`config.mk`:
```
export PLATFORM = asap7
export DESIGN_NAME = ontransit_rr_arb
export DESIGN_NICKNAME = d
export VERILOG_FILES = /design/src/rtl/ontransit_rr_arb.sv
export SDC_FILE = /design/constraint.sdc
export NUM_CORES = 1
export LEC_CHECK = 0
export ABC_AREA = 1
export BUFFER_PORTS_ARGS = -buffer_cell BUFx2_ASAP7_75t_R
export CAP_MARGIN = 20
export CORE_ASPECT_RATIO = 0.6
export CORE_UTILIZATION = 55
export CORNER = BC
export CTS_CLUSTER_DIAMETER = 30
export CTS_CLUSTER_SIZE = 30
export DETAILED_ROUTE_END_ITERATION = 16
export GPL_TIMING_DRIVEN = 0
export PLACE_DENSITY = 0.85
export SYNTH_ARGS = -nofsm -noshare
export SYNTH_HDL_FRONTEND = slang
export SYNTH_SLANG_ARGS = --single-unit
export TNS_END_PERCENT = 30
```
`constraint.sdc`:
```
# times in ps, capacitances in fF
create_clock -name clk -period 570 [get_ports clk]
set_input_delay 57 -clock clk [delete_from_list [all_inputs] [get_ports clk]]
set_output_delay 57 -clock clk [all_outputs]
set_load 5 [all_outputs]
```
`src/rtl/ontransit_rr_arb.sv`:
```
// ontransit_rr_arb: round-robin burst arbiter with on-transit registered outputs.
// Grants one requester for at most MAXBURST cycles, then takes a turnaround
// (LAST, IDLE) and restarts the rotating priority after the previous owner.
module ontransit_rr_arb #(
    parameter int NREQ     = 4,
    parameter int MAXBURST = 8,
    parameter int IDW      = $clog2(NREQ),
    parameter int CW       = $clog2(MAXBURST + 1)
) (
    input  logic            clk,
    input  logic            rst_n,
    input  logic [NREQ-1:0] req,
    output logic [NREQ-1:0] gnt,
    output logic [IDW-1:0]  gnt_id,
    output logic            last_beat,
    output logic            done,
    output logic            busy
);

    localparam logic [1:0] ST_IDLE = 2'd0;
    localparam logic [1:0] ST_RUN  = 2'd1;
    localparam logic [1:0] ST_LAST = 2'd2;

    localparam int unsigned     NREQ_U  = NREQ;
    localparam logic [IDW:0]    NREQ_W  = (IDW + 1)'(NREQ);
    localparam logic [CW-1:0]   MAXB_C  = CW'(MAXBURST);
    localparam logic [IDW-1:0]  LAST_ID = IDW'(NREQ - 1);
    localparam logic [NREQ-1:0] ONE_N   = {{(NREQ - 1){1'b0}}, 1'b1};

    logic [1:0]      r_state;
    logic [IDW-1:0]  r_owner;
    logic [IDW-1:0]  r_ptr;
    logic [CW-1:0]   r_cnt;
    logic [NREQ-1:0] r_gnt;
    logic [IDW-1:0]  r_gnt_id;
    logic            r_last_beat;
    logic            r_done;

    logic            w_found;
    logic [IDW-1:0]  w_winner;

    logic [1:0]      w_nxt_state;
    logic [IDW-1:0]  w_nxt_owner;
    logic [IDW-1:0]  w_nxt_ptr;
    logic [CW-1:0]   w_nxt_cnt;
    logic [NREQ-1:0] w_nxt_gnt;
    logic [IDW-1:0]  w_nxt_gnt_id;
    logic            w_nxt_last_beat;
    logic            w_nxt_done;

    // Winner search: first set request at or above r_ptr, wrapping modulo NREQ.
    always_comb begin
        logic [IDW:0] sum;
        w_found  = 1'b0;
        w_winner = '0;
        sum      = '0;
        for (int unsigned i = 0; i < NREQ_U; i++) begin
            sum = {1'b0, r_ptr} + (IDW + 1)'(i);
            if (sum >= NREQ_W) begin
                sum = sum - NREQ_W;
            end
            if (!w_found && req[sum[IDW-1:0]]) begin
                w_found  = 1'b1;
                w_winner = sum[IDW-1:0];
            end
        end
    end

    // Transition logic: every output value is decided by the transition taken.
    always_comb begin
        w_nxt_state     = r_state;
        w_nxt_owner     = r_owner;
        w_nxt_ptr       = r_ptr;
        w_nxt_cnt       = r_cnt;
        w_nxt_gnt       = r_gnt;
        w_nxt_gnt_id    = r_gnt_id;
        w_nxt_last_beat = 1'b0;
        w_nxt_done      = 1'b0;
        case (r_state)
            ST_IDLE: begin
                w_nxt_gnt    = '0;
                w_nxt_gnt_id = '0;
                w_nxt_cnt    = '0;
                if (w_found) begin
                    w_nxt_state     = ST_RUN;
                    w_nxt_owner     = w_winner;
                    w_nxt_gnt       = ONE_N << w_winner;
                    w_nxt_gnt_id    = w_winner;
                    w_nxt_cnt       = CW'(1);
                    w_nxt_last_beat = (MAXBURST == 1);
                end
            end
            ST_RUN: begin
                if (req[r_owner] && (r_cnt < MAXB_C)) begin
                    w_nxt_cnt       = r_cnt + CW'(1);
                    w_nxt_last_beat = ((r_cnt + CW'(1)) == MAXB_C);
                end else begin
                    w_nxt_state  = ST_LAST;
                    w_nxt_gnt    = '0;
                    w_nxt_gnt_id = '0;
                    w_nxt_cnt    = '0;
                    w_nxt_done   = 1'b1;
                    // Explicit wrap so non-power-of-two NREQ never leaves range.
                    w_nxt_ptr    = (r_owner == LAST_ID) ? '0 : r_owner + IDW'(1);
                end
            end
            ST_LAST: begin
                w_nxt_state  = ST_IDLE;
                w_nxt_gnt    = '0;
                w_nxt_gnt_id = '0;
                w_nxt_cnt    = '0;
            end
            default: begin
                w_nxt_state  = ST_IDLE;
                w_nxt_gnt    = '0;
                w_nxt_gnt_id = '0;
                w_nxt_cnt    = '0;
            end
        endcase
    end

    // State and output registers with synchronous active-low reset.
    always_ff @(posedge clk) begin
        if (!rst_n) begin
            r_state     <= ST_IDLE;
            r_owner     <= '0;
            r_ptr       <= '0;
            r_cnt       <= '0;
            r_gnt       <= '0;
            r_gnt_id    <= '0;
            r_last_beat <= 1'b0;
            r_done      <= 1'b0;
        end else begin
            r_state     <= w_nxt_state;
            r_owner     <= w_nxt_owner;
            r_ptr       <= w_nxt_ptr;
            r_cnt       <= w_nxt_cnt;
            r_gnt       <= w_nxt_gnt;
            r_gnt_id    <= w_nxt_gnt_id;
            r_last_beat <= w_nxt_last_beat;
            r_done      <= w_nxt_done;
        end
    end

    assign gnt       = r_gnt;
    assign gnt_id    = r_gnt_id;
    assign last_beat = r_last_beat;
    assign done      = r_done;
    assign busy      = (r_state != ST_IDLE);

endmodule

```
==> out/metrics.cfg, run 1 <==
[cells_and_area]
final_area_um2=20.4
syn2layout_area_growth_pct=11.0
num_antenna_cells=0
final_layout_size_suffix_gt1_share_pct=32.1
layout.nets=176
fin_cells=200

[logic_synthesis]
async_reset_ff_share_pct=0
ys_seq_elements=18
synthCells=153
avgSynthCellArea_um2=0.120
yosys_warnings=1
synth_top_area_cell=DFFHQNx1
synth_top_cell_area_share_pct=28.6
synth_fp_nets=159
yosysMostFrequentCell=INVx1
ys_seq_area_share_pct=28.6
synth.distinct_cells=28
yosys-top-cells-count=INVx1 (26), DFFHQNx1 (18), NAND2x1 (18)
syn_area_um2=18.4
synth_area_leaders=DFFHQNx1 (29%), NAND2x1 (8.6%), AOI21x1 (8.3%)
synthFlopType=DFFHQNx1

[power_and_ir_drop]
power.leakage_nw=13.1
ir_drop_mv=2.81
power.density_nw_per_um2=14800

[drt]
vias_per_cell=5.97
antenna_left=0
drt_iter0_drc=8
num_vias=1193
post-route-drc-count=0
wl_per_cell_um=1.42
wl_um=284
drt-pass1-iter-count=2

[floorplanning]
die_h_um=6.48
ioPinCount=15
start_util_pct=57.4
num_rows=16
die_w_um=9.46
core_um2=32.0
dieArea_um2=61.2

[critical_path]
worst-endpoint-required_ps=591
cpLargestDelayFamily=simple AND/OR/NAND/NOR gates
crit_path_cell_trace=BUFx12f > INVx4 > NOR2x2 > OAI21x1 > NAND2x2 > NOR2x2 > AOI21x1 > NAND2x2 > INVx3 > NAND2x1 > AOI21x1
startpoint_type=flop
end_kind=flop
critPathMaxFanout=8
path_buf_inv=3
cp_slowest_cell=DFFHQNx1
critPathMaxStageDelay_ps=46
critical_path_arrival_ps=229
crit_type=reg2reg

[min_path]
hold_class=in2reg

[timing]
relSlewSlack_pct=80.5
min_period_over_period_pct=36.4
clock_skew_ps=2.34
rsz0062_at_grt=no
setup_viol=0
finalHoldViolations=0
slew_violations=0
tns_ps=0
max_freq_ghz=4.82
tightest_slew_ps=62.3
fin_crit_ps=208

[placed_design]
dp.cells=197
place_area_um2=20.2
io_buffers=12
hpwl_um=239
place_congestion=0.488

[global_route]
grt_pass1_vias=1175
grtUsageTotal_pct=6.30
grt_max_degree=11
grt_pass1_wl_um=492
grt.overflow.total=0

[job]
cap_violations=0

[clock_network]
clock_latency_ps=33
ctsHoldBuffers=0
cts_tree=built
cts_buffers=3
root_buffer=BUFx2
cts.sinks=18
cts_setup_buffers=0
cts-resized-gates=0
clockBufferDepth=2
clk_pin_slew_worst_paths_ps=22
htreeDepth=1

[run_status]
status=finished clean

## layout by cell type, fill, tap and decap left out, drive strengths merged
cell type,count
INV,30
NAND2,26
BUF,21
NOR2,19
DFFHQN,18
AOI21,13
OAI21,8
AO21,7
OA21,6
AND2,6
AND3,5
NAND3,2
XOR2,2
XNOR2,1
AOI22,1
OA211,1
AOI211,1
AND5,1
## through the flow
step                      total power, mW  util, %  hold WS (ps)  worst slack, ps
after floorplan                     0.260        -          44.2              370
after global placement              0.279     63.1          45.1              361
after detailed placement            0.283     63.1          46.7              357
after CTS                           0.302     63.8          41.7              366
after global routing                0.312     63.8          42.1              357
final                               0.302     63.8          42.0              362
## worst min-delay path, stage by stage
cell     delay [ps]
BUFx2            17
OAI21x1           7
AOI21x1           6
## cell families (layout without fill, tap and decap cells)
logic type / Yosys count / in the layout / synth area share, %
simple gates: 59 / 59 / 33.8
compound gates: 37 / 37 / 22.4
buf+inv: 36 / 51 / 12.5
flops: 18 / 18 / 28.6
xor+xnor: 3 / 3 / 2.70
## final cells by class
| class | count | area (um^2) |
|---|---|---|
| Fill cell | 165 | 11.6 |
| Buffer | 6 | 0.875 |
| Timing Repair Buffer | 12 | 0.875 |
| Tap cell | 32 | 0.933 |
| Inverter | 30 | 1.41 |
| Sequential cell | 18 | 5.25 |
| Clock buffer | 3 | 0.219 |
| Multi-Input combinational cell | 99 | 10.8 |
## report_power, final
part           internal (mW)  switching, mW
registers             0.0719        0.00765
logic                 0.0755          0.126
clock network        0.00721         0.0139
total                  0.155          0.147
## state kept, by name (all words and copies together) (netlist names)
register,count
done,1
gnt,4
gnt_id,2
last_beat,1
r_cnt,4
r_owner,2
r_ptr,2
r_state,2
## per-layer routing
metal  global-route usage [%]  wire [um]  vias up
M1                          -          -      501
M2                       14.0        116      641
M3                       12.2        137       42
M4                       3.09         21        9
M5                       1.44          7        0
M6                          0          0        0
M7                          0          0        -
## final timing paths
path | from | to | slack (ps) | cells after the start
max | r_ptr[0]$_SDFFE_PN0P_ | gnt[1]$_SDFFE_PN0P_ | 362 | 11
min reg2reg | gnt[2]$_SDFFE_PN0P_ | gnt[2]$_SDFFE_PN0P_ | 47 | 2
max reg2reg | r_ptr[0]$_SDFFE_PN0P_ | gnt[1]$_SDFFE_PN0P_ | 362 | 11
min | rst_n | r_ptr[1]$_SDFFE_PN0P_ | 42 | 3
Power figures use the tool's default switching activity.
==> inputs of run 2 (changes only) <==
- CORE_UTILIZATION: 55 -> 53
- clock period: 570 -> 170 ps (I/O delays scaled with it)
==> run 2 against run 1 <==
The flow now finishes with violations (setup timing). Maximum frequency increased by 3.1%. Final cell count increased by 4.5%. Sequential share of layout area decreased by 1.6 points. Via count increased by 3.4%. Non-clock buffer count increased by 8. Register-to-register slack got worse by 390 ps. First-iteration DRC count increased by 13%. Cell area increased by 6.7%. Power increased to 3.7 times the previous value. Critical path depth unchanged. Critical path type unchanged. Critical endpoint unchanged. Utilization increased by 2.8 points.
==> out/metrics.cfg, run 2 (synthesis results as in run 1) <==
[placed_design]
place_congestion=0.506
io_buffers=12
place_area_um2=20.3
hpwl_um=247
dp.cells=197

[drt]
wl_per_cell_um=1.54
wl_um=321
post-route-drc-count=0
num_vias=1234
drt_iter0_drc=9
antenna_left=0
vias_per_cell=5.90
drt-pass1-iter-count=3

[timing]
max_freq_ghz=4.97
min_period_over_period_pct=118
relSlewSlack_pct=80.3
tightest_slew_ps=63.0
setup_viol=10
rsz0062_at_grt=yes
slew_violations=0
timing.final.ws_setup_ps=-31.3
clock_skew_ps=2.60
fin_crit_ps=201
finalHoldViolations=0

[critical_path]
cpLargestDelayFamily=simple AND/OR/NAND/NOR gates
worst-endpoint-required_ps=192
end_kind=flop
critPathMaxFanout=8
crit_path_cell_trace=BUFx12 > BUFx12f > NOR2x2 > OAI21x1 > AND2x4 > NOR2x2 > AOI21x1 > NAND2x2 > INVx3 > NAND2x2 > AOI21x1
critical_path_arrival_ps=223
startpoint_type=flop
critPathMaxStageDelay_ps=42
cp_slowest_cell=DFFHQNx1
crit_type=reg2reg
path_buf_inv=3
rrSetupSlack_ps=-31

[floorplanning]
start_util_pct=56.2
num_rows=16
dieArea_um2=62.9
ioPinCount=15
die_h_um=6.56
core_um2=32.7
die_w_um=9.60

[global_route]
grtUsageTotal_pct=7.15
grt_max_degree=11
grt_pass1_wl_um=549
grt_pass1_vias=1262
grt.overflow.total=0

[min_path]
hold_class=in2reg

[clock_network]
clockBufferDepth=2
htreeDepth=1
root_buffer=BUFx2
clk_pin_slew_worst_paths_ps=23
cts.sinks=18
clock_latency_ps=34
cts_buffers=3
cts_tree=built

[cells_and_area]
final_area_um2=21.7
syn2layout_area_growth_pct=18.4
fin_cells=209
num_antenna_cells=0
final_common_cell=INVx1
fillers=154
final_layout_size_suffix_gt1_share_pct=40.1
layout.nets=184
layout_common_cells=INVx1 (26), BUFx2 (18), DFFHQNx1 (18)

[power_and_ir_drop]
power.leakage_nw=14.6
ir_drop_mv=9.80
power.density_nw_per_um2=51200

[run_status]
violations=setup timing
status=finished with violations

[job]
cap_violations=0

[run 2: area by class of cell]
class	count	area, um^2	area share, %
timing repair buffer	20	1.62	7.44
multi-input combinational	99	11.3	51.9
clock buffer	4	0.335	1.54
tap	32	0.933	4.29
sequential	18	5.25	24.1
buffer	6	0.846	3.89
inverter	30	1.47	6.77
[run 2: power breakdown]
group / total [mW] / internal (mW) / switching [mW]
Clock: 0.0897 / 0.0381 / 0.0517
Sequential: 0.265 / 0.241 / 0.0244
Combinational: 0.758 / 0.298 / 0.459
Total: 1.11 / 0.577 / 0.535
[run 2: per-stage QoR]
step	hold slack, ps	util [%]	setup TNS, ps	setup WS [ps]	power [mW]
global placement	38.9	62.3	-212	-26.6	0.944
global route	11.7	66.6	-354	-39.8	1.15
CTS	0.110	65.0	-240	-30.7	1.09
finish	12.1	66.6	-266	-31.3	1.11
detailed placement	39.2	62.3	-233	-28.5	0.957
floorplan	36.2	-	-132	-18.6	0.880
[run 2: routing by layer]
metal / vias up / wire [um] / GRT usage [%]
M7: - / 0 / 0
M6: 0 / 0 / 0
M5: 0 / 11 / 2.34
M4: 13 / 28 / 3.26
M3: 61 / 156 / 13.9
M2: 642 / 125 / 15.4
M1: 518 / - / -
[run 2: worst min-delay path, delay by kind of cell]
| family | cells | cell delay [ps] |
|---|---|---|
| buf+inv | 2 | 29 |
| compound gates | 2 | 13 |
[run 2: path summary, 6_finish.rpt]
| check | from | to | cells after the start |
|---|---|---|---|
| max | r_ptr[0]$_SDFFE_PN0P_ | gnt[1]$_SDFFE_PN0P_ | 11 |
| min reg2reg | gnt[0]$_SDFFE_PN0P_ | gnt[0]$_SDFFE_PN0P_ | 2 |
| max reg2reg | r_ptr[0]$_SDFFE_PN0P_ | gnt[1]$_SDFFE_PN0P_ | 11 |
| min | rst_n | r_ptr[1]$_SDFFE_PN0P_ | 4 |
[run 2: what timing repair did]
action | CTS | global route
pin swaps | 9 | 15
gates resized for setup | 4 | 3
setup buffers | 4 | 3
hold buffers | 0 | 1
endpoints found under the setup margin | 12 | 15
hold endpoints to repair | 0 | 1
==> inputs of run 3 (changes only) <==
- BUFFER_PORTS_ARGS: -buffer_cell BUFx2_ASAP7_75t_R -> unset
- CORE_UTILIZATION: 53 -> 55
- DONT_BUFFER_PORTS: unset -> 1
- PLACE_DENSITY: 0.85 -> 0.84
==> run 3 against run 2 <==
The flow still finishes with violations (setup timing). Non-clock buffer count fell by 12. Hold slack lost 9.9 ps. Power decreased by 3.0%. Clock power fell by 0.6%. First-iteration DRC count increased by 67%. Clock skew rose by 0.38 ps. Count of clock-buffer cells in the layout did not move. Largest power group unchanged. Sequential share of layout area increased by 1.3 points. Global-route usage shrank 0.65 points.
==> out/metrics.cfg, run 3 (synthesis results as in run 1) <==
[timing]
slew_violations=0
min_period_over_period_pct=120
fin_hold_ws_ps=2.21
finalHoldViolations=0
max_freq_ghz=4.91
timing.final.ws_setup_ps=-33.8
fin_crit_ps=204
tightest_slew_ps=63.7
clock_skew_ps=2.97
relSlewSlack_pct=80.1
setup_viol=10
rsz0062_at_grt=yes

[cells_and_area]
syn2layout_area_growth_pct=12.5
final_common_cell=INVx1
num_antenna_cells=0
fin_cells=197
layout_common_cells=INVx1 (26), DFFHQNx1 (18), NAND2x1 (16)
final_util_pct=64.6
layout.nets=172
final_layout_size_suffix_gt1_share_pct=33.3

[critical_path]
reg2reg_depth=11
cp-startpoint=r_ptr[0]$_SDFFE_PN0P_
critical_path_arrival_ps=225
startpoint_type=flop
crit_path_end=gnt[1]$_SDFFE_PN0P_
rrSetupSlack_ps=-34
critPathMaxFanout=8
end_kind=flop
r2r-end=gnt[1]$_SDFFE_PN0P_
crit_type=reg2reg
r2r-start=r_ptr[0]$_SDFFE_PN0P_
worst-endpoint-required_ps=191

[floorplanning]
num_rows=16
die_h_um=6.48
die_w_um=9.46
dieArea_um2=61.2
ioPinCount=15
core_um2=32.0
start_util_pct=57.4

[global_route]
grt_pass1_wl_um=510
grt_pass1_vias=1158
grt.overflow.total=0
grtUsageTotal_pct=6.50
grt_max_degree=11

[clock_network]
cts.sinks=18
clock_latency_ps=34
cts_tree=built
root_buffer=BUFx2
cts_buffers=3
htreeDepth=1
clk_pin_slew_worst_paths_ps=24
clockBufferDepth=2

[power_and_ir_drop]
ir_drop_mv=10.2
power.leakage_nw=13.7
power.density_nw_per_um2=52300
power.total_mw=1.08

[drt]
vias_per_cell=5.97
antenna_left=0
wl_um=303
wl_per_cell_um=1.54
drt_iter0_drc=15
post-route-drc-count=0
drt-pass1-iter-count=2
num_vias=1177

[min_path]
hold_class=in2reg

[placed_design]
dp.cells=185
place_congestion=0.489
hpwl_um=235
io_buffers=0

[job]
cap_violations=0

[run_status]
violations=setup timing
status=finished with violations

## run 3: changes by cell type in the layout (fill, tap and decap cells not counted), sizes merged
cell	before	now
BUF	30	18
## run 3: worst min path at each step
stage / start / to / slack (ps) / cells past startpoint
6_report: rst_n / r_ptr[1]$_SDFFE_PN0P_ / 2 / 3
5_1_grt: rst_n / r_ptr[1]$_SDFFE_PN0P_ / 3 / 3
4_1_cts: rst_n / r_ptr[1]$_SDFFE_PN0P_ / 2 / 3
3_5_place_dp: rst_n / r_ptr[1]$_SDFFE_PN0P_ / 40 / 3
3_3_place_gp: rst_n / r_ptr[1]$_SDFFE_PN0P_ / 39 / 3
2_1_floorplan: rst_n / r_ptr[1]$_SDFFE_PN0P_ / 36 / 3
## run 3: final cells by class
type                    count  area [um^2]
clock buffers               4        0.335
repair buffers              8        0.758
fillers                   156         11.3
inverters                  30         1.47
well taps                  32        0.933
multi-input cells          99         11.1
flip-flops and latches     18         5.25
plain buffers               6        0.846
## run 3: through the flow
step	instance area, um^2	setup WS (ps)	TNS [ps]
final	20.6	-33.8	-263
after global routing	20.6	-41.5	-342
after CTS	20.5	-29.9	-239
after detailed placement	19.5	-30.0	-245
after global placement	19.5	-26.5	-213
after floorplan	18.5	-18.6	-132
## run 3: critical path, cell delays in order, from the launching register on
cell and delay (ps):
DFFHQNx1 41, BUFx12 23, BUFx12f 17, NAND2x2 9, NAND2x2 10, NAND2x2 14, NOR2x2 13, AOI22x1 21
NAND2x2 13, INVx3 8, NAND2x1 7, AOI21x1 9
## run 3: report_power, final
part | switching [mW] | internal (mW)
sequential | 0.0235 | 0.241
combinational | 0.442 | 0.284
clock | 0.0511 | 0.0381
## run 3: metal layers
layer / track usage (%) / wire, um / vias up
M7: 0 / 0 / -
M1: - / - / 495
M6: 0 / 0 / 0
M4: 3.43 / 32 / 9
M5: 0.720 / 8 / 0
M3: 13.1 / 145 / 61
M2: 14.3 / 116 / 612
## run 3: repair_timing
action | 4_1_cts | 5_1_grt
gates resized for setup | 2 | 2
setup buffers | 7 | 1
hold buffers | 0 | 0
setup endpoints to repair | 12 | 14
pin swaps | 7 | 6
